--- src/rtl/pipelined_segment_adder.sv ---
`default_nettype none
// ============================================================================
//  Module      : pipelined_segment_adder
//  Description : Pipelined add/subtract unit. WIDTH-bit operands are split
//                into SEG-bit segments and each pipeline stage adds one
//                segment, with the carry registered between stages.
//                Valid/ready handshake on both sides, global stall.
//  Revision    : 1.0 - initial release
// ----------------------------------------------------------------------------
//  Ports
//    clk        in   1      rising-edge clock
//    rst_n      in   1      asynchronous active-low reset
//    in_valid   in   1      operand beat valid
//    in_ready   out  1      unit accepts a beat this cycle
//    a, b       in   WIDTH  operands (unsigned or two's complement)
//    cin        in   1      carry-in, add mode only
//    sub        in   1      0: a+b+cin   1: a-b (a + ~b + 1)
//    out_valid  out  1      result beat valid
//    out_ready  in   1      consumer accepts result
//    sum        out  WIDTH  result, modulo 2^WIDTH
//    cout       out  1      carry out of MSB (sub: 1 = no borrow)
//    ovf        out  1      signed overflow
// ============================================================================
module pipelined_segment_adder #(
  parameter int WIDTH = 16,
  parameter int SEG   = 4
) (
  input  logic             clk,
  input  logic             rst_n,
  input  logic             in_valid,
  output logic             in_ready,
  input  logic [WIDTH-1:0] a,
  input  logic [WIDTH-1:0] b,
  input  logic             cin,
  input  logic             sub,
  output logic             out_valid,
  input  logic             out_ready,
  output logic [WIDTH-1:0] sum,
  output logic             cout,
  output logic             ovf
);

  localparam int c_stages = WIDTH / SEG;

  logic                w_stall;
  logic                w_en;
  logic [WIDTH-1:0]    w_b_eff;
  logic                w_c0;
  logic [c_stages-1:0] r_valid;
  // Registered carry out of each stage; bit k feeds stage k+1, the top bit is cout.
  logic [c_stages-1:0] w_carry;

  // A stalled output freezes the whole pipe, so nothing can be accepted either.
  assign w_stall   = r_valid[c_stages-1] & ~out_ready;
  assign w_en      = ~w_stall;
  assign in_ready  = w_en;
  assign out_valid = r_valid[c_stages-1];

  assign w_b_eff = sub ? ~b : b;
  assign w_c0    = sub | cin;

  always_ff @(posedge clk or negedge rst_n) begin
    if (!rst_n) begin
      r_valid <= '0;
    end else if (w_en) begin
      r_valid[0] <= in_valid;
      for (int k = 1; k < c_stages; k++) begin
        r_valid[k] <= r_valid[k-1];
      end
    end
  end

  // Segment j: operands are skewed j registers forward, added in stage j,
  // and the result segment then rides along to the last stage.
  for (genvar j = 0; j < c_stages; j++) begin : g_seg
    localparam int c_sum_depth = c_stages - j;

    logic [SEG-1:0] w_a_op;
    logic [SEG-1:0] w_b_op;
    logic           w_cin;
    logic [SEG:0]   w_add;
    logic [SEG-1:0] r_sum [c_sum_depth];
    logic           r_carry;

    if (j == 0) begin : g_direct
      assign w_a_op = a[j*SEG +: SEG];
      assign w_b_op = w_b_eff[j*SEG +: SEG];
      assign w_cin  = w_c0;
    end else begin : g_skew
      logic [SEG-1:0] r_a_dly [j];
      logic [SEG-1:0] r_b_dly [j];

      always_ff @(posedge clk or negedge rst_n) begin
        if (!rst_n) begin
          for (int d = 0; d < j; d++) begin
            r_a_dly[d] <= '0;
            r_b_dly[d] <= '0;
          end
        end else if (w_en) begin
          r_a_dly[0] <= a[j*SEG +: SEG];
          r_b_dly[0] <= w_b_eff[j*SEG +: SEG];
          for (int d = 1; d < j; d++) begin
            r_a_dly[d] <= r_a_dly[d-1];
            r_b_dly[d] <= r_b_dly[d-1];
          end
        end
      end

      assign w_a_op = r_a_dly[j-1];
      assign w_b_op = r_b_dly[j-1];
      assign w_cin  = w_carry[j-1];
    end

    assign w_add = {1'b0, w_a_op} + {1'b0, w_b_op} + {{SEG{1'b0}}, w_cin};

    always_ff @(posedge clk or negedge rst_n) begin
      if (!rst_n) begin
        for (int d = 0; d < c_sum_depth; d++) begin
          r_sum[d] <= '0;
        end
        r_carry <= 1'b0;
      end else if (w_en) begin
        r_sum[0] <= w_add[SEG-1:0];
        r_carry  <= w_add[SEG];
        for (int d = 1; d < c_sum_depth; d++) begin
          r_sum[d] <= r_sum[d-1];
        end
      end
    end

    assign w_carry[j]        = r_carry;
    assign sum[j*SEG +: SEG] = r_sum[c_sum_depth-1];

    if (j == c_stages - 1) begin : g_ovf
      logic r_ovf;
      // Carry into the MSB is recovered as a^b^sum at that bit; overflow is
      // that carry differing from the carry out.
      always_ff @(posedge clk or negedge rst_n) begin
        if (!rst_n) begin
          r_ovf <= 1'b0;
        end else if (w_en) begin
          r_ovf <= w_a_op[SEG-1] ^ w_b_op[SEG-1] ^ w_add[SEG-1] ^ w_add[SEG];
        end
      end
      assign ovf = r_ovf;
    end
  end

  assign cout = w_carry[c_stages-1];

endmodule
`default_nettype wire

--- config.mk ---
export PLATFORM = asap7
export DESIGN_NAME = pipelined_segment_adder
export DESIGN_NICKNAME = d
export VERILOG_FILES = /design/src/rtl/pipelined_segment_adder.sv
export SDC_FILE = /design/constraint.sdc
export NUM_CORES = 1
export LEC_CHECK = 0
export ABC_CLOCK_PERIOD_IN_PS = 240
export BUFFER_PORTS_ARGS = -buffer_cell BUFx2_ASAP7_75t_R
export CAP_MARGIN = 20
export CORE_MARGIN = 1
export CORE_UTILIZATION = 59
export CORNER = BC
export CTS_CLUSTER_DIAMETER = 20
export CTS_CLUSTER_SIZE = 16
export DETAILED_ROUTE_END_ITERATION = 8
export PLACE_DENSITY = 0.82
export SLEW_MARGIN = 10
export SYNTH_ARGS = -nofsm -noshare
export SYNTH_HDL_FRONTEND = slang
export SYNTH_SLANG_ARGS = --single-unit
export TNS_END_PERCENT = 30
--- constraint.sdc ---
# times in ps, capacitances in fF
create_clock -name clk -period 240 [get_ports clk]
set_clock_uncertainty 15 [all_clocks]
set_input_delay 0 -clock clk [delete_from_list [all_inputs] [get_ports clk]]
set_output_delay 0 -clock clk [all_outputs]
set_load 1 [all_outputs]
# Yosys cells after proc, flatten, opt, wreduce, memory -nomap -nowiden
# Index checks and enable logic that the tools add are counted.
[op_classes] n_eq_ne=0 magnitude_cmp=0 addsub=8 bitwise=8 n_shift=0 n_mul=0 muxes=1 div=0 reduce_logical=0
[ops] operator="$add 4x4->5" count=4
[ops] operator="$add 5x1->5" count=4
[ops] operator="$mux 16" count=1
[ops] operator="$not 16->16" count=1
[ops] operator="$xor 1x1->1" count=3
[ops] operator="$not 1->1" count=2
[ops] operator="$and 1x1->1" count=1
[ops] operator="$or 1x1->1" count=1
[word_totals] input_bits=38 latch_bits=0 mem_bits_rw=0 mem_count=0 out_inout_bits=20 elab_cells=45 mem_bits_ro=0 reg_bits=97

# Longest topological paths before layout
# Gate-level depths: netlist of run 1.
[logic_depth] word_depth=4 depth_mapped=9 mapped_depth_nobuf=8

# Worst setup path after synthesis of run 1
# OpenSTA, ideal clock, no wires.
[synth_path] path_kind="input-to-reg" start="input sub" end="register g_seg[0].r_sum[15] (netlist bit)" stages=9 setup_ps=14.7 slack_ps=16.7 t_arrival_ps=193.6 path_buffers=2 required_ps=210.3 cell_sequence="BUFx6f -> BUFx3 -> XNOR2x2 -> FAx1 -> NOR2x1 -> MAJx2 -> AO21x1 -> FAx1 -> AO21x1"
[synth_via] elab_chain_len=3 word_cells_on_any_way=4 cone_classes="add/sub: 2; mux: 1; bitwise: 1"
[synth_rtl] element="start: declaration" line_no="35" text="input logic sub,"
[synth_rtl] element="$mux 16" line_no="59" text="assign w_b_eff = sub ? ~b : b;"
[synth_rtl] element="$add 4x4->5" line_no="114" text="assign w_add = {1'b0, w_a_op} + {1'b0, w_b_op} + {{SEG{1'b0}}, w_cin};"
[synth_rtl] element="$add 5x1->5 *" line_no="114"
[synth_rtl] element="named net g_seg[0].w_add[3]" line_no="81" text="logic [SEG:0] w_add;"
[synth_rtl] element="end signal: indexed assignment" line_no="126" text="r_sum[d] <= r_sum[d-1];"
[synth_rtl] element="end: declaration" line_no="82" text="logic [SEG-1:0] r_sum [c_sum_depth];"
# Mark *: on every way through the listed nets, which the timed path passes. The rest lies on a longest branch.
# A chain may end at the register's enable or synchronous reset.

# Worst setup path in the final report of run 1
[layout_path] start="register g_seg[3].g_skew.r_a_dly, in the netlist g_seg[3].w_a_op[0]" end="register g_seg[3].r_sum[3] (netlist bit)"
[layout_via] elab_chain_len=2
[layout_rtl] element="start: declaration" line_no="90" text="logic [SEG-1:0] r_a_dly [j];"
[layout_rtl] element="start signal: indexed assignment" line_no="103" text="r_a_dly[d] <= r_a_dly[d-1];"
[layout_rtl] element="$add 4x4->5" line_no="114"
[layout_rtl] element="$add 5x1->5" line_no="114"
[layout_rtl] element="end signal: indexed assignment" line_no="126"
[layout_rtl] element="end: declaration" line_no="82"
# Every way passes these cells.

==> impl_metrics.tcl, run 1 <==
set metrics [dict create \
    outcome "completed" \
    grt_max_degree 44 \
    grt_pass1_vias 4454 \
    hold_viol 0 \
    nFillCells 495 \
    num_antenna_cells 0 \
    switching_share_pct 34.52 \
    synth-compound-area-share_pct 14.80 \
    vdd_drop_max_mv 14.78 \
    start_util_pct 60.97 \
    cts.path.max_buffers 2 \
    cp.required_ps 260 \
    setup_violations 0 \
    r2r_start "g_seg[3].w_a_op[0]$_DFFE_PN0N_" \
    ant_nets 0 \
    via_per_inst 5.807 \
    synth_top_area_cell "DFFASRHQNx1" \
    yosysTopAreaCellShare_pct 53.03 \
    rsz0062_at_grt "no" \
    synth_fa_ha_area_share_pct 4.857 \
    cts.htree.levels 3 \
    gp_congestion 0.5426 \
    ys_warn_count 1 \
    boundaryPins 58 \
    fmax_ghz 4.352 \
    synth_area_per_cell_um2 0.1659 \
    grt_overflow 0 \
    r2r_end "g_seg[3].r_sum[3]$_DFFE_PN0N_" \
    synth_comb_area_leader "compound AO/OA/AOI/OAI gates" \
    synth.area.top_cells "DFFASRHQNx1 53%, AOI21x1 5.9%, AND2x2 5.4%, AO21x1 4.5%, OA21x2 3.8%" \
    syn_area_um2 69.34 \
    wire_per_inst_um 1.531 \
    cts_tree "built" \
    synth_cell_type_count 23 \
    core_area_um2 113.7 \
    numPortBuffers 57 \
    r2r_setup_slack_ps 10 \
    crit_chain "INVx1 > FAx1 > MAJx2 > MAJx2 > INVx1 > FAx1 > NAND2x1 > OA21x2" \
    power.switching_uw 978.1 \
    worstMarginPinSlew_ps 94.85 \
    slew_violations 0 \
    worst-path-max-fanout 2 \
    r2r_cells 8 \
    powerDensity_mw_per_mm2 31770 \
    dieHeight_um 12.84 \
    ctsRootBufferMaster "BUFx4" \
    drc 0 \
    drive_above_1_share_pct 46.67 \
    synth-simple-area-share_pct 12.83 \
    synth_cells 418 \
    post-cts-setup-buffers 0 \
    fin_tns_setup_ps 0 \
    critical_path_class "flip-flop to flip-flop" \
    crit_arrival_ps 250 \
    first_pass_iters 4 \
    ys_seq_area_share_pct 53.03 \
    slew_headroom_pct 70.36 \
    crit_path_end_kind "flip-flop" \
    die-width_um 12.84 \
    nNetsFinal 750 \
    power.total_mw 2.834 \
    clk_transition_reported_paths_ps 23 \
    internal_power_mw 1.856 \
    slowest_stage "DFFASRHQNx1" \
    cts_hold_buf 130 \
    ys_ff_latch 97 \
    hpwl_um 752.8 \
    cp_slowest_stage_delay_ps 42 \
    grt_pass1_wl_um 2053 \
    synth_xor_area_share_pct 5.803 \
    whs_endpoint "g_seg[0].r_carry$_DFFE_PN0N_" \
    cts.repair.resized 0 \
    syn_to_final_growth_pct 28.62 \
    clock-sinks 97 \
    numCtsBuffers 9 \
    timing.final.crit_share_pct 95.74 \
    maxCapViolations 0 \
    hold-path-cell-count 6 \
    power_frac_clock_pct 13.1 \
    fin_crit_ps 229.8 \
    num_rows 39 \
    leakage_nw 42.97 \
    routed_wl_um 1199 \
    seq_power_share_pct 41.8 \
    clkLatencyLatePin_ps 49 \
    drt_iter0_markers 144 \
    dieArea_um2 164.9 \
    p_comb_share_pct 45.0 \
    hold_class "input pin to flip-flop" \
    start_kind "flip-flop" \
    num_vias 4547 \
    hold_path.startpoint "b[3]" \
    track_usage_pct 9.470 \
]
## flip-flops by register name (all words and copies together) (netlist names)
register,cells
r_valid,4
g_seg.r_sum,28
g_seg.g_skew.r_a_dly,16
g_seg.r_carry,3
g_seg.g_skew.r_b_dly,16
g_seg.w_b_op,8
g_seg.w_a_op,8
cout,1
sum,12
ovf,1
## worst max path at each step
stage / startpoint / end / slack (ps) / cells after the start
2_1_floorplan: sub / g_seg[0].r_sum[15]$_DFFE_PN0N_ / 17 / 9
3_3_place_gp: g_seg[3].w_a_op[0]$_DFFE_PN0N_ / g_seg[3].r_sum[3]$_DFFE_PN0N_ / 19 / 8
3_5_place_dp: g_seg[3].w_a_op[0]$_DFFE_PN0N_ / g_seg[3].r_sum[3]$_DFFE_PN0N_ / 14 / 8
4_1_cts: g_seg[3].w_a_op[0]$_DFFE_PN0N_ / g_seg[3].r_sum[3]$_DFFE_PN0N_ / 10 / 8
5_1_grt: g_seg[3].w_a_op[0]$_DFFE_PN0N_ / g_seg[3].r_sum[3]$_DFFE_PN0N_ / 4 / 8
6_report: g_seg[3].w_a_op[0]$_DFFE_PN0N_ / g_seg[3].r_sum[3]$_DFFE_PN0N_ / 10 / 8
## metal layers
layer	part of all wire (%)	wire, um	track usage (%)
M2	32	388	21.14
M3	54	651	19.85
M4	10	125	2.610
M5	2.7	32	2.919
M6	0	0	0
M7	0	0	0
## cell families (layout without fill, tap and decap cells)
logic type,after synthesis,count (layout)
compound gates,100,100
xor+xnor,25,25
fa+ha+maj,19,19
buf+inv,75,266
flops,97,97
other cells,1,97
simple gates,101,101
## power groups by stage
stage / combinational (mW) / clock [mW] / sequential, mW
floorplan: 1.08 / 0 / 1.18
global placement: 1.14 / 0 / 1.20
detailed placement: 1.16 / 0 / 1.21
CTS: 1.27 / 0.374 / 1.19
global route: 1.34 / 0.394 / 1.20
finish: 1.28 / 0.372 / 1.19
## per-stage QoR
step	setup WS, ps	utilization (%)	std cells	cell area, um^2	hold WS (ps)
final	10.24	78.42	783	89.19	1.808
after global routing	4.090	78.42	783	89.19	0.3565
after CTS	9.909	77.72	772	88.38	-18.31
after detailed placement	14.24	67.78	626	77.08	-0.003022
after global placement	18.53	67.78	626	77.08	-0.2308
after floorplan	16.67	-	514	73.54	-31.90
## critical path, delay by kind of cell, from the launching register on
| kind | cells | cell delay [ps] |
|---|---|---|
| AO/OA/AOI/OAI | 1 | 17 |
| adder cells (fa/ha/maj) | 4 | 106 |
| buffers and inverters | 2 | 22 |
| flip-flops | 1 | 42 |
| AND/OR/NAND/NOR | 1 | 14 |
## placed cells by master, fill, tap and decap left out, drive strengths merged, types with 26 or more instances in the layout
cell type | netlist | layout
DFFASRHQN | 97 | 97
TIEHI | 1 | 97
INV | 41 | 46
AO21 | 38 | 38
NAND2 | 27 | 27
AOI21 | 35 | 35
NOR2 | 31 | 31
AND2 | 43 | 43
OA21 | 26 | 26
BUF | 34 | 220
## layout make-up
cell class	instances	area [um^2]	share of cell area (%)
Inverter	41	1.837	2.060
Sequential cell	97	36.77	41.23
Multi-Input combinational cell	245	26.55	29.77
Tap cell	78	2.274	2.550
Clock inverter	5	0.4374	0.4904
Tie cell	97	4.243	4.757
Clock buffer	11	1.385	1.553
Timing Repair Buffer	209	15.69	17.59
## synth_stat cells
cell / n
AND2x2: 43
BUFx2: 16
BUFx4f: 2
OA21x2: 26
AO21x1: 36
AOI211x1: 1
BUFx6f: 8
BUFx3: 3
NAND2x1: 27
NOR2x2: 1
DFFASRHQNx1: 97
MAJx2: 7
XNOR2x2: 10
XNOR2x1: 1
INVx1: 40
BUFx12f: 5
AO21x2: 2
NOR2x1: 30
TIEHIx1: 1
XOR2x2: 14
INVx4: 1
FAx1: 12
AOI21x1: 35
(Power assumes the default switching activity.)
==> run 2: changes to the inputs <==
ABC_AREA = 1   (was unset)
ABC_CLOCK_PERIOD_IN_PS = unset   (was 240)
CORE_UTILIZATION = 53   (was 59)
PLACE_DENSITY = 0.78   (was 0.82)
clock period = 190 ps   (was 240 ps; I/O delays follow)
==> impl_metrics.tcl, run 2 <==
set metrics [dict create \
    top_register "g_seg.r_sum" \
    via_per_inst 5.699 \
    clk_transition_reported_paths_ps 22 \
    timing.final.crit_share_pct 113.7 \
    gp_congestion 0.5610 \
    worst_slack_ps -25.95 \
    boundaryPins 58 \
    die-width_um 13.31 \
    num_vias 4605 \
    first_pass_iters 3 \
    largest_register_ffs 28 \
    power.total_mw 3.762 \
    routed_wl_um 1181 \
    outcome "complete, but fails checks" \
    worstMarginPinSlew_ps 80.62 \
    fin_crit_ps 216.0 \
    syn_area_um2 67.77 \
    crit_arrival_ps 237 \
    synth_area_per_cell_um2 0.1606 \
    clock-sinks 97 \
    num_antenna_cells 0 \
    r2r_cells 7 \
    start_util_pct 54.50 \
    track_usage_pct 8.531 \
    hold-path-cell-count 7 \
    synth.area.top_cells "DFFASRHQNx1 54%, AO21x1 8.3%, NOR2x1 7.4%, AOI21x1 5.2%, AND2x2 5.0%" \
    hold_viol 0 \
    ctsRootBufferMaster "BUFx4" \
    reg.largest.list "g_seg.r_sum: 28 flops, g_seg.g_skew.r_a_dly: 16 flops, g_seg.g_skew.r_b_dly: 16 flops" \
    synth_cells 422 \
    ys_seq_area_share_pct 54.26 \
    seq_area_um2 36.77 \
    num_rows 41 \
    final_cells 808 \
    powerDensity_mw_per_mm2 41510 \
    synth_top_area_cell "DFFASRHQNx1" \
    ys_ff_latch 97 \
    maxCapViolations 0 \
    slew_violations 0 \
    cts.htree.levels 3 \
    synth_cell_type_count 24 \
    ys_warn_count 1 \
    cp.required_ps 211 \
    ant_nets 0 \
    numPortBuffers 57 \
    grt_pass1_wl_um 2005 \
    rsz0062_at_grt "yes" \
    cp_slowest_stage_delay_ps 46 \
    leakage_nw 42.65 \
    synthArstFlopShare_pct 100.0 \
    hold_class "input pin to flip-flop" \
    fmax_ghz 4.631 \
    grt_max_degree 40 \
    critical_path_class "flip-flop to flip-flop" \
    cts_tree "built" \
    syn_to_final_growth_pct 33.73 \
    slowest_stage "DFFASRHQNx1" \
    r2r_setup_slack_ps -26 \
    drt_iter0_markers 154 \
    worst-path-max-fanout 3 \
    cp_common_cell "FAx1" \
    failed_checks "negative setup slack" \
    placed_cells 645 \
    synthFlopType "DFFASRHQNx1" \
    start_kind "flip-flop" \
    vdd_drop_max_mv 17.78 \
    wire_per_inst_um 1.462 \
    grt_overflow 0 \
    core_area_um2 124.3 \
    synth_commonest_cells "97 x DFFASRHQNx1, 64 x AO21x1, 57 x NOR2x1" \
    cts.path.max_buffers 2 \
    hpwl_um 748 \
    whs_ps 4.564 \
    drive_above_1_share_pct 43.94 \
    crit_chain "INVx2 > FAx1 > AO22x1 > OAI21x1 > FAx1 > NOR2x1 > AO21x1" \
    nFillCells 564 \
    crit_path_end_kind "flip-flop" \
    drc 0 \
    layout_common_cells "203 x BUFx2, 97 x DFFASRHQNx1, 97 x TIEHIx1" \
    dieHeight_um 13.31 \
    final_common_cell "BUFx2" \
    numCtsBuffers 9 \
    slew_headroom_pct 74.80 \
    nNetsFinal 771 \
    dieArea_um2 177.1 \
    multi_input_area_um2 26.08 \
    clkLatencyLatePin_ps 49 \
    setup_violations 10 \
    utilization_pct 72.89 \
    yosysMostFrequentCell "DFFASRHQNx1" \
    yosysTopAreaCellShare_pct 54.26 \
    grt_pass1_vias 4468 \
]
run 2: changes by cell type after synthesis, sizes merged, moves of 2 or more:
| cell | change |
|---|---|
| NOR2 | +27 |
| AO21 | +26 |
| NAND2 | -23 |
| OA21 | -23 |
| XNOR2 | -8 |
| XOR2 | +7 |
| AOI21 | -5 |
| AND2 | -4 |
| MAJ | -4 |
| OAI21 | +4 |
| INV | +3 |
| AOI22 | +2 |
| OR2 | +2 |
run 2: routing by layer:
layer,up-vias,GRT usage [%],part of all wire (%),wire length [um]
M1,1775,-,-,-
M2,2581,18.68,36,420
M3,213,18.09,53,627
M4,36,2.417,8.0,94
M5,0,2.737,3.2,38
M6,0,0,0,0
M7,-,0,0,0
run 2: cell type report:
| cell class | count | share of cell area, % |
|---|---|---|
| clock buffer | 12 | 1.721 |
| tap | 82 | 2.638 |
| inverter | 44 | 2.252 |
| timing repair buffer | 226 | 18.94 |
| clock inverter | 4 | 0.4183 |
| tie | 97 | 4.681 |
| sequential | 97 | 40.57 |
| multi-input combinational | 246 | 28.78 |
run 2: worst paths after layout:
kind	startpoint	to
max	g_seg[3].w_a_op[0]$_DFFE_PN0N_	g_seg[3].r_sum[3]$_DFFE_PN0N_
min	a[14]	g_seg[3].g_skew.r_a_dly[10]$_DFFE_PN0N_
max reg2reg	g_seg[3].w_a_op[0]$_DFFE_PN0N_	g_seg[3].r_sum[3]$_DFFE_PN0N_
min reg2reg	g_seg[0].r_sum[9]$_DFFE_PN0N_	g_seg[0].r_sum[5]$_DFFE_PN0N_
max in group asynchronous	rst_n	g_seg[3].r_sum[2]$_DFFE_PN0N_
min in group asynchronous	rst_n	g_seg[2].r_carry$_DFFE_PN0N_
run 2: timing repair:
item	CTS	global route
pin swaps	6	8
gates resized for setup	6	3
hold buffers	133	13
hold endpoints to repair	193	5
setup buffers	1	0
endpoints found under the setup margin	10	13
run 2: cells by family (layout without fill, tap and decap cells):
family / after synthesis / count (layout) / synth area share (%)
flip-flops: 97 / 97 / 54.26
AO/OA/AOI/OAI: 104 / 104 / 15.19
buffers and inverters: 78 / 286 / 7.186
AND/OR/NAND/NOR: 103 / 103 / 13.38
adder cells (fa/ha/maj): 15 / 15 / 4.195
XOR/XNOR: 24 / 24 / 5.723
other: 1 / 97 / 0.06454
run 2: where the power goes:
group	switching, mW	internal, mW	leakage, nW	total (mW)
registers	0.252	1.29	11.5	1.54
logic	0.807	0.924	29.6	1.73
clock network	0.267	0.224	1.59	0.491
run 2: stage by stage:
stage               setup WS, ps  instance area, um^2  setup TNS [ps]
detailed placement        -21.93                77.76          -94.88
global placement          -12.33                77.76          -54.35
CTS                       -25.78                89.59          -117.9
finish                    -25.95                90.63          -116.6
global route              -31.53                90.63          -179.6
floorplan                 -18.14                71.97          -64.00
run 2: critical path, delay by kind of cell, from the launching register on:
| family | cells | cell delay, ps |
|---|---|---|
| adders and majority gates | 2 | 63 |
| AOI/OAI and AO/OA | 3 | 55 |
| DFF | 1 | 46 |
| and+or+nand+nor | 1 | 12 |
| buffers and inverters | 1 | 12 |
==> run 3: changes to the inputs <==
BUFFER_PORTS_ARGS = unset   (was -buffer_cell BUFx2_ASAP7_75t_R)
CELL_PAD_IN_SITES_DETAIL_PLACEMENT = 1   (was unset)
CELL_PAD_IN_SITES_GLOBAL_PLACEMENT = 1   (was unset)
CORE_UTILIZATION = 47   (was 53)
DONT_BUFFER_PORTS = 1   (was unset)
PLACE_DENSITY = unset   (was 0.78)
PLACE_DENSITY_LB_ADDON = 0.1   (was unset)
==> impl_metrics.tcl, run 3 (synthesis results as in run 2) <==
set metrics [dict create \
    m4WireLength_um 95 \
    boundaryPins 58 \
    grt_overflow 0 \
    num_antenna_cells 0 \
    nFillCells 1044 \
    drive_above_1_share_pct 41.75 \
    cp.required_ps 211 \
    setup_violations 11 \
    rsz0062_at_grt "yes" \
    start_util_pct 47.80 \
    hold-path-cell-count 7 \
    top_layer "M5" \
    largest_register_ffs 28 \
    worstMarginPinSlew_ps 124.4 \
    worst_slack_ps -17.98 \
    failed_checks "negative setup slack" \
    top_register "g_seg.r_sum" \
    grt_max_degree 98 \
    r2r_start "g_seg[1].r_carry$_DFFE_PN0N_" \
    ant_nets 0 \
    gp_congestion 0.5439 \
    maxCapViolations 0 \
    track_usage_pct 8.405 \
    slew_violations 0 \
    leakage_nw 41.88 \
    clock-sinks 97 \
    fmax_ghz 4.808 \
    slew_headroom_pct 61.11 \
    hpwl_um 761.9 \
    grt_pass1_vias 4373 \
    cts_tree "built" \
    worst-path-max-fanout 2 \
    wire_per_inst_um 1.769 \
    timing.final.crit_share_pct 109.5 \
    dieHeight_um 14.01 \
    r2r_cells 8 \
    numCtsBuffers 9 \
    critical_path_class "flip-flop to flip-flop" \
    clk_transition_reported_paths_ps 22 \
    whs_endpoint "g_seg[0].r_sum[14]$_DFFE_PN0N_" \
    ctsRootBufferMaster "BUFx4" \
    fin_crit_ps 208.0 \
    final_common_cell "BUFx2" \
    nNetsFinal 742 \
    r2r_setup_slack_ps -18 \
    num_rows 44 \
    cts.path.max_buffers 2 \
    hold_class "input pin to flip-flop" \
    syn_to_final_growth_pct 31.56 \
    clkLatencyLatePin_ps 50 \
    die-width_um 14.01 \
    wl_m2_um 494 \
    via_per_inst 5.761 \
    outcome "complete, but fails checks" \
    fin_tns_setup_ps -125.7 \
    hold_path.startpoint "b[2]" \
    start_kind "flip-flop" \
    powerDensity_mw_per_mm2 41860 \
    layout_common_cells "175 x BUFx2, 97 x DFFASRHQNx1, 97 x TIEHIx1" \
    numPortBuffers 0 \
    crit_path_end_kind "flip-flop" \
    num_vias 4522 \
    vdd_drop_max_mv 8.117 \
    whs_ps 2.456 \
    reg.largest.list "g_seg.r_sum: 28 flops, g_seg.g_skew.r_a_dly: 16 flops, g_seg.g_skew.r_b_dly: 16 flops" \
    core_area_um2 141.8 \
    routed_wl_um 1389 \
    route.m3.wl_um 747 \
    first_pass_iters 2 \
    drt_iter0_markers 117 \
    crit_arrival_ps 229 \
    hold_viol 0 \
    grt_pass1_wl_um 2091 \
    drc 0 \
    utilization_pct 62.89 \
    r2r_end "g_seg[2].r_carry$_DFFE_PN0N_" \
    cts.htree.levels 3 \
    dieArea_um2 196.2 \
]
run 3: changes by cell type in the layout (fill, tap and decap cells not counted), sizes merged:
cell and delta:
INV -2, BUF -27
run 3: where the power goes:
| group | leakage, nW | switching (mW) | internal [mW] |
|---|---|---|---|
| sequential | 11.5 | 0.253 | 1.29 |
| clock | 1.71 | 0.262 | 0.258 |
| combinational | 28.7 | 0.806 | 0.865 |
run 3: repair_timing:
item	in CTS	in global routing
hold buffers	122	56
endpoints found under the setup margin	9	27
hold endpoints to repair	194	23
pin swaps	4	7
setup buffers	0	1
run 3: layer usage:
metal | track usage [%] | up-vias
M7 | 0 | -
M6 | 0 | 0
M5 | 3.268 | 0
M4 | 2.257 | 44
M3 | 17.73 | 203
M2 | 17.87 | 2558
M1 | - | 1717
run 3: stage by stage:
step / total power [mW] / instances / area [um^2] / setup slack [ps]
6_report: 3.732 / 785 / 89.16 / -17.98
3_3_place_gp: 3.026 / 590 / 73.48 / -12.93
3_5_place_dp: 3.054 / 590 / 73.48 / -17.16
5_1_grt: 3.873 / 785 / 89.16 / -24.81
2_1_floorplan: 2.902 / 518 / 71.97 / -18.14
4_1_cts: 3.681 / 728 / 84.70 / -18.89
run 3: how the worst max path moves through the flow:
stage	from	end	slack [ps]	cells after the start
6_report	g_seg[1].r_carry$_DFFE_PN0N_	g_seg[2].r_carry$_DFFE_PN0N_	-18	8
5_1_grt	g_seg[1].r_carry$_DFFE_PN0N_	g_seg[2].r_carry$_DFFE_PN0N_	-25	8
4_1_cts	g_seg[2].r_carry$_DFFE_PN0N_	ovf$_DFFE_PN0N_	-19	8
3_5_place_dp	g_seg[3].w_a_op[0]$_DFFE_PN0N_	ovf$_DFFE_PN0N_	-17	8
3_3_place_gp	g_seg[3].w_a_op[0]$_DFFE_PN0N_	g_seg[3].r_sum[3]$_DFFE_PN0N_	-13	7
2_1_floorplan	g_seg[2].r_carry$_DFFE_PN0N_	g_seg[3].r_sum[3]$_DFFE_PN0N_	-18	7
run 3: final cells by class:
| class | count | area, um^2 | share of cell area (%) |
|---|---|---|---|
| clock buffers | 14 | 1.866 | 2.093 |
| clock inverters | 2 | 0.1895 | 0.2126 |
| inverters | 44 | 2.041 | 2.289 |
| multi-input cells | 246 | 26.20 | 29.39 |
| flip-flops and latches | 97 | 36.77 | 41.24 |
| well taps | 88 | 2.566 | 2.878 |
| tie cells | 97 | 4.243 | 4.759 |
| repair buffers | 197 | 15.28 | 17.14 |
run 3: critical path, cell delays in order (launching register included):
cell         delay, ps
DFFASRHQNx1         46
INVx1               12
FAx1                14
INVx1               14
FAx1                24
BUFx3               21
MAJx2               19
AO21x1              17
AOI22x1             11
